<file path="config.mk">
export PLATFORM = ihp-sg13g2
export DESIGN_NAME = window_code_gen
export DESIGN_NICKNAME = d
export VERILOG_FILES = /design/src/rtl/window_code_gen.sv
export SDC_FILE = /design/constraint.sdc
export NUM_CORES = 1
export LEC_CHECK = 0
export BUFFER_PORTS_ARGS = -buffer_cell sg13g2_buf_2
export CORE_AREA = 18 18 81 84
export DETAILED_ROUTE_END_ITERATION = 12
export DIE_AREA = 0 0 99 102
export GPL_TIMING_DRIVEN = 0
export HOLD_SLACK_MARGIN = 0.02
export MAX_ROUTING_LAYER = Metal4
export PLACE_DENSITY_LB_ADDON = 0.1
export SLEW_MARGIN = 40
export SYNTH_ARGS = -nofsm -noshare
export SYNTH_HDL_FRONTEND = slang
export SYNTH_SLANG_ARGS = --single-unit
</file>
<file path="constraint.sdc">
create_clock -name clk -period 1.6 [get_ports clk]
set_clock_uncertainty 0.05 [all_clocks]
set_input_delay 0.32 -clock clk [delete_from_list [all_inputs] [get_ports clk]]
set_output_delay 0.32 -clock clk [all_outputs]
set_load 0.005 [all_outputs]
</file>
<file path="src/rtl/window_code_gen.sv">
// ============================================================================
// window_code_gen: emits 4-bit codes inside (6..9) or outside the window,
// scanning a persistent candidate counter.  Revision: 1.0
// ============================================================================
`default_nettype none

module window_code_gen (
  input  logic       clk,
  input  logic       reset,
  input  logic       req,
  input  logic       sel,
  output logic       x1,
  output logic       x2,
  output logic       x3,
  output logic       x4,
  output logic       valid,
  output logic       busy,
  output logic [3:0] hit_cnt
);

  typedef enum logic [1:0] {
    IDLE   = 2'd0,
    SEARCH = 2'd1,
    EMIT   = 2'd2
  } state_t;

  state_t     state;
  logic [3:0] cnt;
  logic       sel_q;
  logic       in_window;

  assign in_window = (cnt > 4'd5) && (cnt < 4'd10);

  always_ff @(posedge clk) begin
    if (reset) begin
      state          <= IDLE;
      cnt            <= 4'd0;
      sel_q          <= 1'b0;
      {x1, x2, x3, x4} <= 4'b0000;
      valid          <= 1'b0;
      busy           <= 1'b0;
      hit_cnt        <= 4'd0;
    end else begin
      case (state)
        IDLE: begin
          valid <= 1'b0;
          if (req) begin
            sel_q <= sel;
            busy  <= 1'b1;
            state <= SEARCH;
          end
        end
        SEARCH: begin
          // The counter advances on every check, matched or not, so the next
          // request resumes just past the last candidate examined.
          cnt <= cnt + 4'd1;
          if (in_window == sel_q) begin
            {x1, x2, x3, x4} <= cnt;
            valid            <= 1'b1;
            state            <= EMIT;
            if (sel_q && (hit_cnt != 4'hF))
              hit_cnt <= hit_cnt + 4'd1;
          end
        end
        EMIT: begin
          valid <= 1'b0;
          busy  <= 1'b0;
          state <= IDLE;
        end
        default: begin
          valid <= 1'b0;
          busy  <= 1'b0;
          state <= IDLE;
        end
      endcase
    end
  end

endmodule

`default_nettype wire

</file>
==> results of run 1 <==
## per-layer routing
| metal | vias up | GRT usage (%) | share of wire (%) |
|---|---|---|---|
| Metal5 | - | - | 0 |
| Metal2 | 273 | 10.11 | 60 |
| Metal4 | 0 | 0 | 0.40 |
| Metal1 | 371 | - | - |
| Metal3 | 2 | 6.169 | 40 |
## sequential cells by signal, indices dropped and copies added (netlist names)
register / flops
sel_q: 1
valid: 1
x1: 1
cnt: 4
state: 2
busy: 1
hit_cnt: 4
x2: 1
x4: 1
x3: 1
## power groups by stage
stage	Combinational, mW	Sequential (mW)	Clock, mW
after floorplan	0.0321	0.602	0
after global placement	0.0441	0.604	0
after detailed placement	0.0450	0.604	0
after CTS	0.0452	0.594	0.176
after global routing	0.0513	0.594	0.195
final	0.0448	0.594	0.168
## critical path, stage by stage (launching register included)
cell      delay [ps]
dfrbpq_1         230
nor2_1           150
mux2_1           230
nor4_2           240
mux2_1           220
## path summary, 6_finish.rpt
kind	cells after the start	endpoint	slack, ps
setup reg to reg	4	x4$_SDFFE_PP0P_	360
setup / recovery	4	x4$_SDFFE_PP0P_	360
hold reg to reg	2	valid$_SDFFE_PP0P_	240
hold / removal	2	valid$_SDFFE_PP0P_	240
## layout make-up
class	count	area, sq um	share of cell area [%]
sequential	17	832.8	44.39
clock inverter	3	16.33	0.8704
inverter	5	27.22	1.451
clock buffer	5	45.36	2.418
multi-input combinational	65	698.5	37.23
buffer	1	7.258	0.3868
tie	17	123.4	6.576
timing repair buffer	14	125.2	6.673
## layout by cell type, fill, tap and decap left out, types with 2 or more instances in the layout
master,count
nand3_1,4
nor2_1,8
buf_1,2
inv_1,8
nand4_1,3
and2_1,3
mux2_1,6
xnor2_1,2
buf_2,18
dfrbpq_1,17
tiehi,17
a21oi_1,6
nand2_1,6
and4_1,2
xor2_1,3
o21ai_1,4
nor2b_1,9
## cells by family (layout without fill, tap and decap cells)
logic type / count (synthesis) / count (layout)
buffers and inverters: 6 / 28
AND/OR/NAND/NOR: 42 / 42
AO/OA/AOI/OAI: 11 / 11
flip-flops: 17 / 17
other: 1 / 17
XOR/XNOR: 5 / 5
multiplexers: 7 / 7
## synthesized netlist by cell type (all sizes together)
| cell | instances |
|---|---|
| or2 | 2 |
| and2 | 3 |
| mux2 | 7 |
| tiehi | 1 |
| a21oi | 6 |
| nand4 | 3 |
| xnor2 | 2 |
| a21o | 1 |
| and3 | 1 |
| nor2b | 10 |
| nor2 | 8 |
| xor2 | 3 |
| nor3 | 1 |
| nand2 | 6 |
| o21ai | 4 |
| and4 | 2 |
| nand3 | 4 |
| nor4 | 1 |
| inv | 5 |
| nand2b | 1 |
| buf | 1 |
| dfrbpq | 17 |
==> results.md, run 1 <==
* Status: finished, final reports clean
* Rows at 17
* Syn Std Cell Area at 1573 sq um
* Gr usage total at under 10%
* Fillers at between 200 and 250
* Metal3 wire len at ~1000 um
* Die Y at 102 um
* Crit path from: cnt[1]$_SDFFE_PP0P_
* Post-cts gate resize count at 0
* First-pass GRT wire length at around 4200 um
* Post-CTS setup buffer count at 0
* DRT iter0 DRCs at 28
* Dpl cell area at approximately 1800 sq um
* Clk root buf: buf_2
* Total die area at slightly above 10000 sq um
* Synth top area share at between 50% and 60%
* Post-Place Cells at between 100 and 150
* Least-Margin Pin Slew at about 280 ps
* Max-cap violations at 0
* Buffers on Ports at 13
* PwrDens at 429.9 nW/um^2
* Die Wd at 99 um
* Hold Violations, Final at 0
* Final cell count without fillers at about 130
* Worst endpoint required time at around 1600 ps
* Setup-failing EPs final at 0
* Final setup TNS at 0 ps
* # IOs at 14
* VDD IR max at ~4000 uV
* Tapcells inserted at 0
* Pre-CTS setup slack at 379.2 ps
* Worst setup SP type: register
* Num Clock Sinks at 17
* WHS at 244.6 ps
* CP Capture Type: register
* Share of layout cells above drive strength 1 at 17.32%
* Netlist cell types at 25
* Reg clk slew, reported paths at 60 ps
* Antenna violations before repair at 0
* RSZ-0062 raised after global routing: false
* Hold Path Class: register to register
* Leak Pwr at roughly 140 nW
* Simple-gate area share of the yosys netlist at between 20% and 30%
* Layout area overhead at 19.26%
* Initial core utilization at roughly 40%
* Hold-fix buffer count after cts at 0
* Slew HR at 88.73%
* Hold Path Origin: valid$_SDFFE_PP0P_
* Largest net degree at the start of global routing at 9
* Switching part of the total power at about 16%
* Final worst-path setup slack at ~360 ps
* Routed wl Metal4 at around 10 um
* DRC violations left at 0
* Antenna viol nets, final at 0
* Metal2 Wirelength at between 1000 and 1500 um
* Synth warnings at 1
* Sequential share of power at 73.7%
* Final net count at 130
* Vias at approximately 650
* Compound-Gate Fraction of Synth Area at under 10%
* Peak Freq at slightly above 800 MHz
* Seq/Total Area, Yosys at 52.94%
* Main combinational cell family by area after synthesis: simple AND/OR/NAND/NOR gates
* Core Area at between 4000 and 5000 sq um
* Post-synthesis mux area share at 8.189%
* FF-to-FF Start: cnt[1]$_SDFFE_PP0P_
* Max FO, Critical Path at 6
* Pre-antenna DRT Iters at 3
* Yosys reg bits at 17
* Worst-skew pair later-pin latency at roughly 190 ps
* Vias in the first global route at between 700 and 800
* Kind of critical path: register to register
* Ant. Diodes at 0
* Max Slew Vio Count at 0
* Gate power share at between 5 and 6%
* Max-fanout violation count at 0
* Inserted Clock Buffers at 5
* Critical Path AT at roughly 1300 ps
* Clock power frac at between 20% and 30%
* GP Congestion at roughly 0.53
* CTS Buffer Depth at 2
* Grt ovf at 0
* Switching pwr at between 0.1 and 0.15 mW
* Pwr Total at 0.8066 mW
* Final wirelength at 2484 um
* Final instance area at 1876 sq um
* Routed WL per cell at 19.56 um
* CTS H-tree depth at 2
* Core Util, Final at a little under half
* Post-Syn Instances at between 80 and 90
* Min Tclk post-route at approximately 1200 ps
* XOR/XNOR Fraction of Synth Area at 4.614%
* Synthesized area per cell at 17.68 sq um
* Vias/cell at just over 5
* Synth top area cells: dfrbpq_1 53%, mux2_1 6.9%, nor2b_1 5.2%, nor2_1 3.7%, a21oi_1 3.5%
* CTS tree: done
* Cell-internal power at 0.6746 mW
* Synth area leader: dfrbpq_1
* Fraction of the cycle the final worst path needs at 77.55%
No activity file was read; power rests on OpenSTA's default activity.
==> inputs of run 2 (changes only) <==
==> constraint.sdc (replaced) <==
create_clock -name clk -period 1.2 [get_ports clk]
set_clock_uncertainty 0.05 [all_clocks]
set_input_delay 0.24 -clock clk [delete_from_list [all_inputs] [get_ports clk]]
set_output_delay 0.24 -clock clk [all_outputs]
set_load 0.005 [all_outputs]
==> results.md, run 2 (synthesis results as in run 1) <==
* Final instance area at 1925 sq um (+2.6%)
* Final wirelength at 2528 um (+1.8%)
* Pwr Total at 1.081 mW (+34%)
* Clock power frac at 20.8% (about the same)
* Num Clock Sinks at 17 (unchanged)
* Slew HR at 93.04% (+4.3 points)
* Reg clk slew, reported paths at 60 ps (about the same)
* Final cell count without fillers at 132 (+3.9%)
* Max Slew Vio Count at 0 (unchanged)
* Initial core utilization at 39.23% (unchanged)
* CTS tree: done
* CTS Buffer Depth at 2 (unchanged)
* Core Util, Final at 48.01% (+1.2 points)
* DRC violations left at 0 (unchanged)
* Fillers at 246 (-1.2%)
* Final worst-path setup slack at 97.21 ps (-262.0 ps)
* Pre-CTS setup slack at -20.77 ps (-400.0 ps)
* RSZ-0062 raised after global routing: false
* Top Registers: cnt: 4 flops, hit_cnt: 4 flops, state: 2 flops
* Dpl cell area at 1814 sq um (unchanged)
* Min Tclk post-route at 1103 ps (-138.0 ps)
* Least-Margin Pin Slew at 174.4 ps (-108.2 ps)
* CP Capture Type: register
* Max FO, Critical Path at 5 (-1)
* Hold Path Class: primary input to register
* Most frequent cells in the layout: 19 x buf_2, 17 x tiehi, 14 x dfrbpq_1
* Leak Pwr at 136.4 nW (-0.92%)
* Largest net degree at the start of global routing at 9 (unchanged)
* Switching pwr at 0.1780 mW (+35%)
* CTS H-tree depth at 2 (unchanged)
* Clk root buf: buf_2
* Max-fanout violation count at 0 (unchanged)
* Final net count at 135 (+3.8%)
* Die Wd at 99 um (unchanged)
* Commonest non-fill, non-tap cell in the layout: buf_2
* PwrDens at 561.6 nW/um^2 (+31%)
* Grt ovf at 0 (unchanged)
* Cell-internal power at 0.9029 mW (+34%)
* First-pass GRT wire length at 4161 um (-0.53%)
* Gate power share at 5.9% (+0.3 points)
* Hold-fix buffer count after cts at 0 (unchanged)
* Routed WL per cell at 19.15 um (-2.1%)
* Buffers on Ports at 13 (unchanged)
* Max-cap violations at 0 (unchanged)
* DRT iter0 DRCs at 36 (+29%)
* Share of layout cells above drive strength 1 at 21.21% (+3.9 points)
* Post-Place Cells at 119 (unchanged)
* Layout area overhead at 22.38%
* Kind of critical path: register to register
* Vias/cell at 4.939 (-2.9%)
* GP Congestion at 0.5333 (unchanged)
* Pre-antenna DRT Iters at 4 (+1)
* Hold Violations, Final at 0 (unchanged)
* Critical Path AT at 1130 ps (-140 ps)
* Setup-failing EPs final at 0 (unchanged)
* Core Area at 4010 sq um (unchanged)
* Die Y at 102 um (unchanged)
* Gr usage total at 5.457% (-0.029 points)
* Tapcells inserted at 0 (unchanged)
* Peak Freq at 906.8 MHz (+13%)
* Total die area at 10100 sq um (unchanged)
* Sequential share of power at 73.4% (-0.3 points)
* Fraction of the cycle the final worst path needs at 91.90% (+14 points)
* Antenna viol nets, final at 0 (unchanged)
* Vias at 652 (+0.93%)
* Antenna violations before repair at 0 (unchanged)
* Vias in the first global route at 715 (-0.28%)
* WHS at 165.6 ps (-79.03 ps)
* Inserted Clock Buffers at 5 (unchanged)
* Final setup TNS at 0 ps (unchanged)
* VDD IR max at 4102 uV (+3.2%)
* Status: finished, final reports clean
* # IOs at 14 (unchanged)
* Worst-skew pair later-pin latency at 190 ps (about the same)
* Worst endpoint required time at 1230 ps (-400 ps)
* Switching part of the total power at 16.47% (+0.12 points)
* Worst setup SP type: register
* Ant. Diodes at 0 (unchanged)
* Rows at 17 (unchanged)
[run 2: changes by cell type in the layout (fill, tap and decap cells not counted), sizes merged]
| cell | before | now |
|---|---|---|
| buf | 20 | 25 |
[run 2: path summary, 6_finish.rpt]
check,startpoint,end,slack [ps],cells past startpoint
max,cnt[1]$_SDFFE_PP0P_,x4$_SDFFE_PP0P_,100,5
min reg2reg,valid$_SDFFE_PP0P_,valid$_SDFFE_PP0P_,240,2
max reg2reg,cnt[1]$_SDFFE_PP0P_,x4$_SDFFE_PP0P_,100,5
min,sel,sel_q$_SDFFE_PP0P_,170,3
[run 2: routing by layer]
metal,vias to the layer above,wire length [um],GRT usage (%)
Metal1,380,-,-
Metal2,270,1497,10.11
Metal3,2,1020,6.094
Metal4,0,10,0
Metal5,-,0,-
[run 2: what timing repair did]
| item | CTS | global route |
|---|---|---|
| setup buffers | 1 | 4 |
| gates cloned | 0 | 0 |
| pin swaps | 1 | 0 |
| resized for setup | 1 | 4 |
| endpoints found under the setup margin | 3 | 3 |
[run 2: power groups by stage]
stage / logic, mW / clock network [mW] / registers, mW
after floorplan: 0.0428 / 0 / 0.803
after global placement: 0.0588 / 0 / 0.805
final: 0.0636 / 0.224 / 0.793
after CTS: 0.0615 / 0.234 / 0.792
after global routing: 0.0722 / 0.261 / 0.793
after detailed placement: 0.0601 / 0 / 0.805
[run 2: final cells by class]
class                      instances  area, sq um  area share (%)
sequential                        17        838.3           43.54
multi-input combinational         65        704.0           36.57
timing repair buffer              19        163.3           8.483
tie                               17        123.4           6.409
clock buffer                       5        45.36           2.356
inverter                           5        27.22           1.414
clock inverter                     3        16.33          0.8483
buffer                             1        7.258          0.3770
[run 2: critical path, stage by stage (launching register included)]
cell and delay (ps):
dfrbpq_2 210, nor2_2 90, mux2_2 210, nor4_2 130
buf_2 130, mux2_1 170
==> inputs of run 3 (changes only) <==
--- a/config.mk
+++ b/config.mk
@@ -12,7 +12,7 @@
 export GPL_TIMING_DRIVEN = 0
 export HOLD_SLACK_MARGIN = 0.02
 export MAX_ROUTING_LAYER = Metal4
-export PLACE_DENSITY_LB_ADDON = 0.1
+export PLACE_DENSITY = 0.58
 export SLEW_MARGIN = 40
 export SYNTH_ARGS = -nofsm -noshare
 export SYNTH_HDL_FRONTEND = slang
==> results.md, run 3 (synthesis results as in run 1) <==
* Die Y at 102 um (unchanged)
* Worst-skew pair later-pin latency at 190 ps (about the same)
* Worst path depth at 5 (unchanged)
* Antenna viol nets, final at 0 (unchanged)
* Num Clock Sinks at 17 (unchanged)
* First-pass GRT wire length at 4219 um (+1.4%)
* Slowest cell on the critical path: dfrbpq_2
* Gr usage total at 5.616% (+0.16 points)
* Die Wd at 99 um (unchanged)
* Final instance area at 1918 sq um (-0.38%)
* Routed WL per cell at 19.93 um (+4.1%)
* Reg clk slew, reported paths at 60 ps (about the same)
* CTS H-tree depth at 2 (unchanged)
* Depth of the worst register-to-register path at 5 (unchanged)
* Worst endpoint required time at 1220 ps (about the same)
* Worst setup SP type: register
* Worst path cell trace: and2_1 > mux2_1 > nor4_2 > buf_2 > mux2_1
* RSZ-0062 raised after global routing: false
* Layout area overhead at 21.91%
* Largest net degree at the start of global routing at 9 (unchanged)
* Initial core utilization at 39.23% (unchanged)
* Critical Path Most Common Cell: mux2_1
* Share of layout cells above drive strength 1 at 21.37% (+0.16 points)
* Inserted Clock Buffers at 5 (unchanged)
* Vias in the first global route at 676 (-5.5%)
* Final net count at 134 (-0.74%)
* DRT iter0 DRCs at 54 (+50%)
* WHS at 170.5 ps (+4.962 ps)
* Antenna violations before repair at 0 (unchanged)
* Kind of critical path: register to register
* Top Registers: cnt: 4 flops, hit_cnt: 4 flops, state: 2 flops
* Most frequent cells in the layout: 19 x buf_2, 17 x tiehi, 14 x dfrbpq_1
* Rows at 17 (unchanged)
* Vias at 681 (+4.4%)
* Peak Freq at 888.9 MHz (-2.0%)
* Commonest non-fill, non-tap cell in the layout: buf_2
* Max Slew Vio Count at 0 (unchanged)
* DPL Wire Length at ~1900 um
* R2R Path End: x4$_SDFFE_PP0P_
* GP Congestion at 0.5333 (unchanged)
* Max-fanout violation count at 0 (unchanged)
* Core Util, Final at 47.83% (-0.18 points)
* Status: finished, final reports clean
* Multi-input gate area at 704.0 sq um (unchanged)
* Clk root buf: buf_2
* CTS tree: done
* Fraction of the cycle the final worst path needs at 93.75% (+1.9 points)
* Max FO, Critical Path at 6 (+1)
* Final cell count without fillers at 131 (-0.76%)
* Slew HR at 92.44% (-0.60 points)
* Core Area at 4010 sq um (unchanged)
* Critical Path AT at 1150 ps (+20 ps)
* Pre-antenna DRT Iters at 4 (unchanged)
* Min Tclk post-route at 1125 ps (+22.24 ps)
* Fillers at 253 (+2.8%)
* Dpl cell area at 1814 sq um (unchanged)
* Post-Place Cells at 119 (unchanged)
* PwrDens at 564.7 nW/um^2 (+0.55%)
* FF-to-FF Start: cnt[1]$_SDFFE_PP0P_
* Register area at 838.3 sq um (unchanged)
* Least-Margin Pin Slew at 189.5 ps (+15.05 ps)
* Pwr Total at 1.083 mW (+0.17%)
* Buffers on Ports at 13 (unchanged)
* CTS Buffer Depth at 2 (unchanged)
* Setup-failing EPs final at 0 (unchanged)
* Leak Pwr at 135.0 nW (-0.96%)
* Vias/cell at 5.198 (+5.2%)
* Final wirelength at 2611 um (+3.3%)
* Reg2Reg Setup Slack at 70 ps (-20 ps)
* VDD IR max at 3840 uV (-6.4%)
* DRC violations left at 0 (unchanged)
* Critical Path End: x4$_SDFFE_PP0P_
* Max incr delay on CP at 230 ps (+20 ps)
* Hold Violations, Final at 0 (unchanged)
* Hold Path Class: primary input to register
* Buf/Inv on CP at 1 (unchanged)
* Crit path from: cnt[1]$_SDFFE_PP0P_
* Ant. Diodes at 0 (unchanged)
* Grt ovf at 0 (unchanged)
* CP delay by family, top: multiplexers
* # IOs at 14 (unchanged)
* Total die area at 10100 sq um (unchanged)
* Tapcells inserted at 0 (unchanged)
* CP Capture Type: register
* Hold Path Origin: sel
* Max-cap violations at 0 (unchanged)
[run 3: through the flow]
stage / setup TNS (ps) / setup slack [ps]
after detailed placement: -83.57 / -34.05
after floorplan: 0 / 113.1
after global routing: 0 / 1.429
after CTS: 0 / 20.77
after global placement: -77.13 / -28.58
final: 0 / 74.97
[run 3: worst min-delay path by stage]
stage	to	cells past startpoint
after CTS	sel_q$_SDFFE_PP0P_	3
after floorplan	busy$_SDFFE_PP0P_	2
after detailed placement	busy$_SDFFE_PP0P_	2
after global routing	sel_q$_SDFFE_PP0P_	3
final	sel_q$_SDFFE_PP0P_	3
after global placement	valid$_SDFFE_PP0P_	2
[run 3: routing by layer]
layer   vias up  wire, um  track usage (%)
Metal1      378         -                -
Metal2      301      1574            11.19
Metal5        -         0                -
Metal4        0         3                0
Metal3        2      1033            5.648
[run 3: report_power, final]
part           internal, mW  switching (mW)
combinational        0.0296          0.0342
sequential            0.783          0.0112
clock                0.0903           0.135
total                 0.903           0.180
[run 3: cell type report]
cell class	count	area share [%]
flip-flops and latches	17	43.71
clock buffers	5	2.365
clock inverters	3	0.8515
multi-input cells	65	36.71
inverters	5	1.419
tie cells	17	6.433
plain buffers	1	0.3784
repair buffers	18	8.136
[run 3: worst min-delay path, delay by kind of cell]
| kind | cells | cell delay, ps |
|---|---|---|
| buffers and inverters | 1 | 60 |
| AND/OR/NAND/NOR | 1 | 30 |
| AO/OA/AOI/OAI | 1 | 50 |
[run 3: what timing repair did]
item                       CTS  global route
cloned                       0             0
resized for setup            1             4
hold buffers                 0             0
pin swaps                    1             1
setup buffers                1             3
setup endpoints to repair    3             3
hold endpoints to repair     0             0
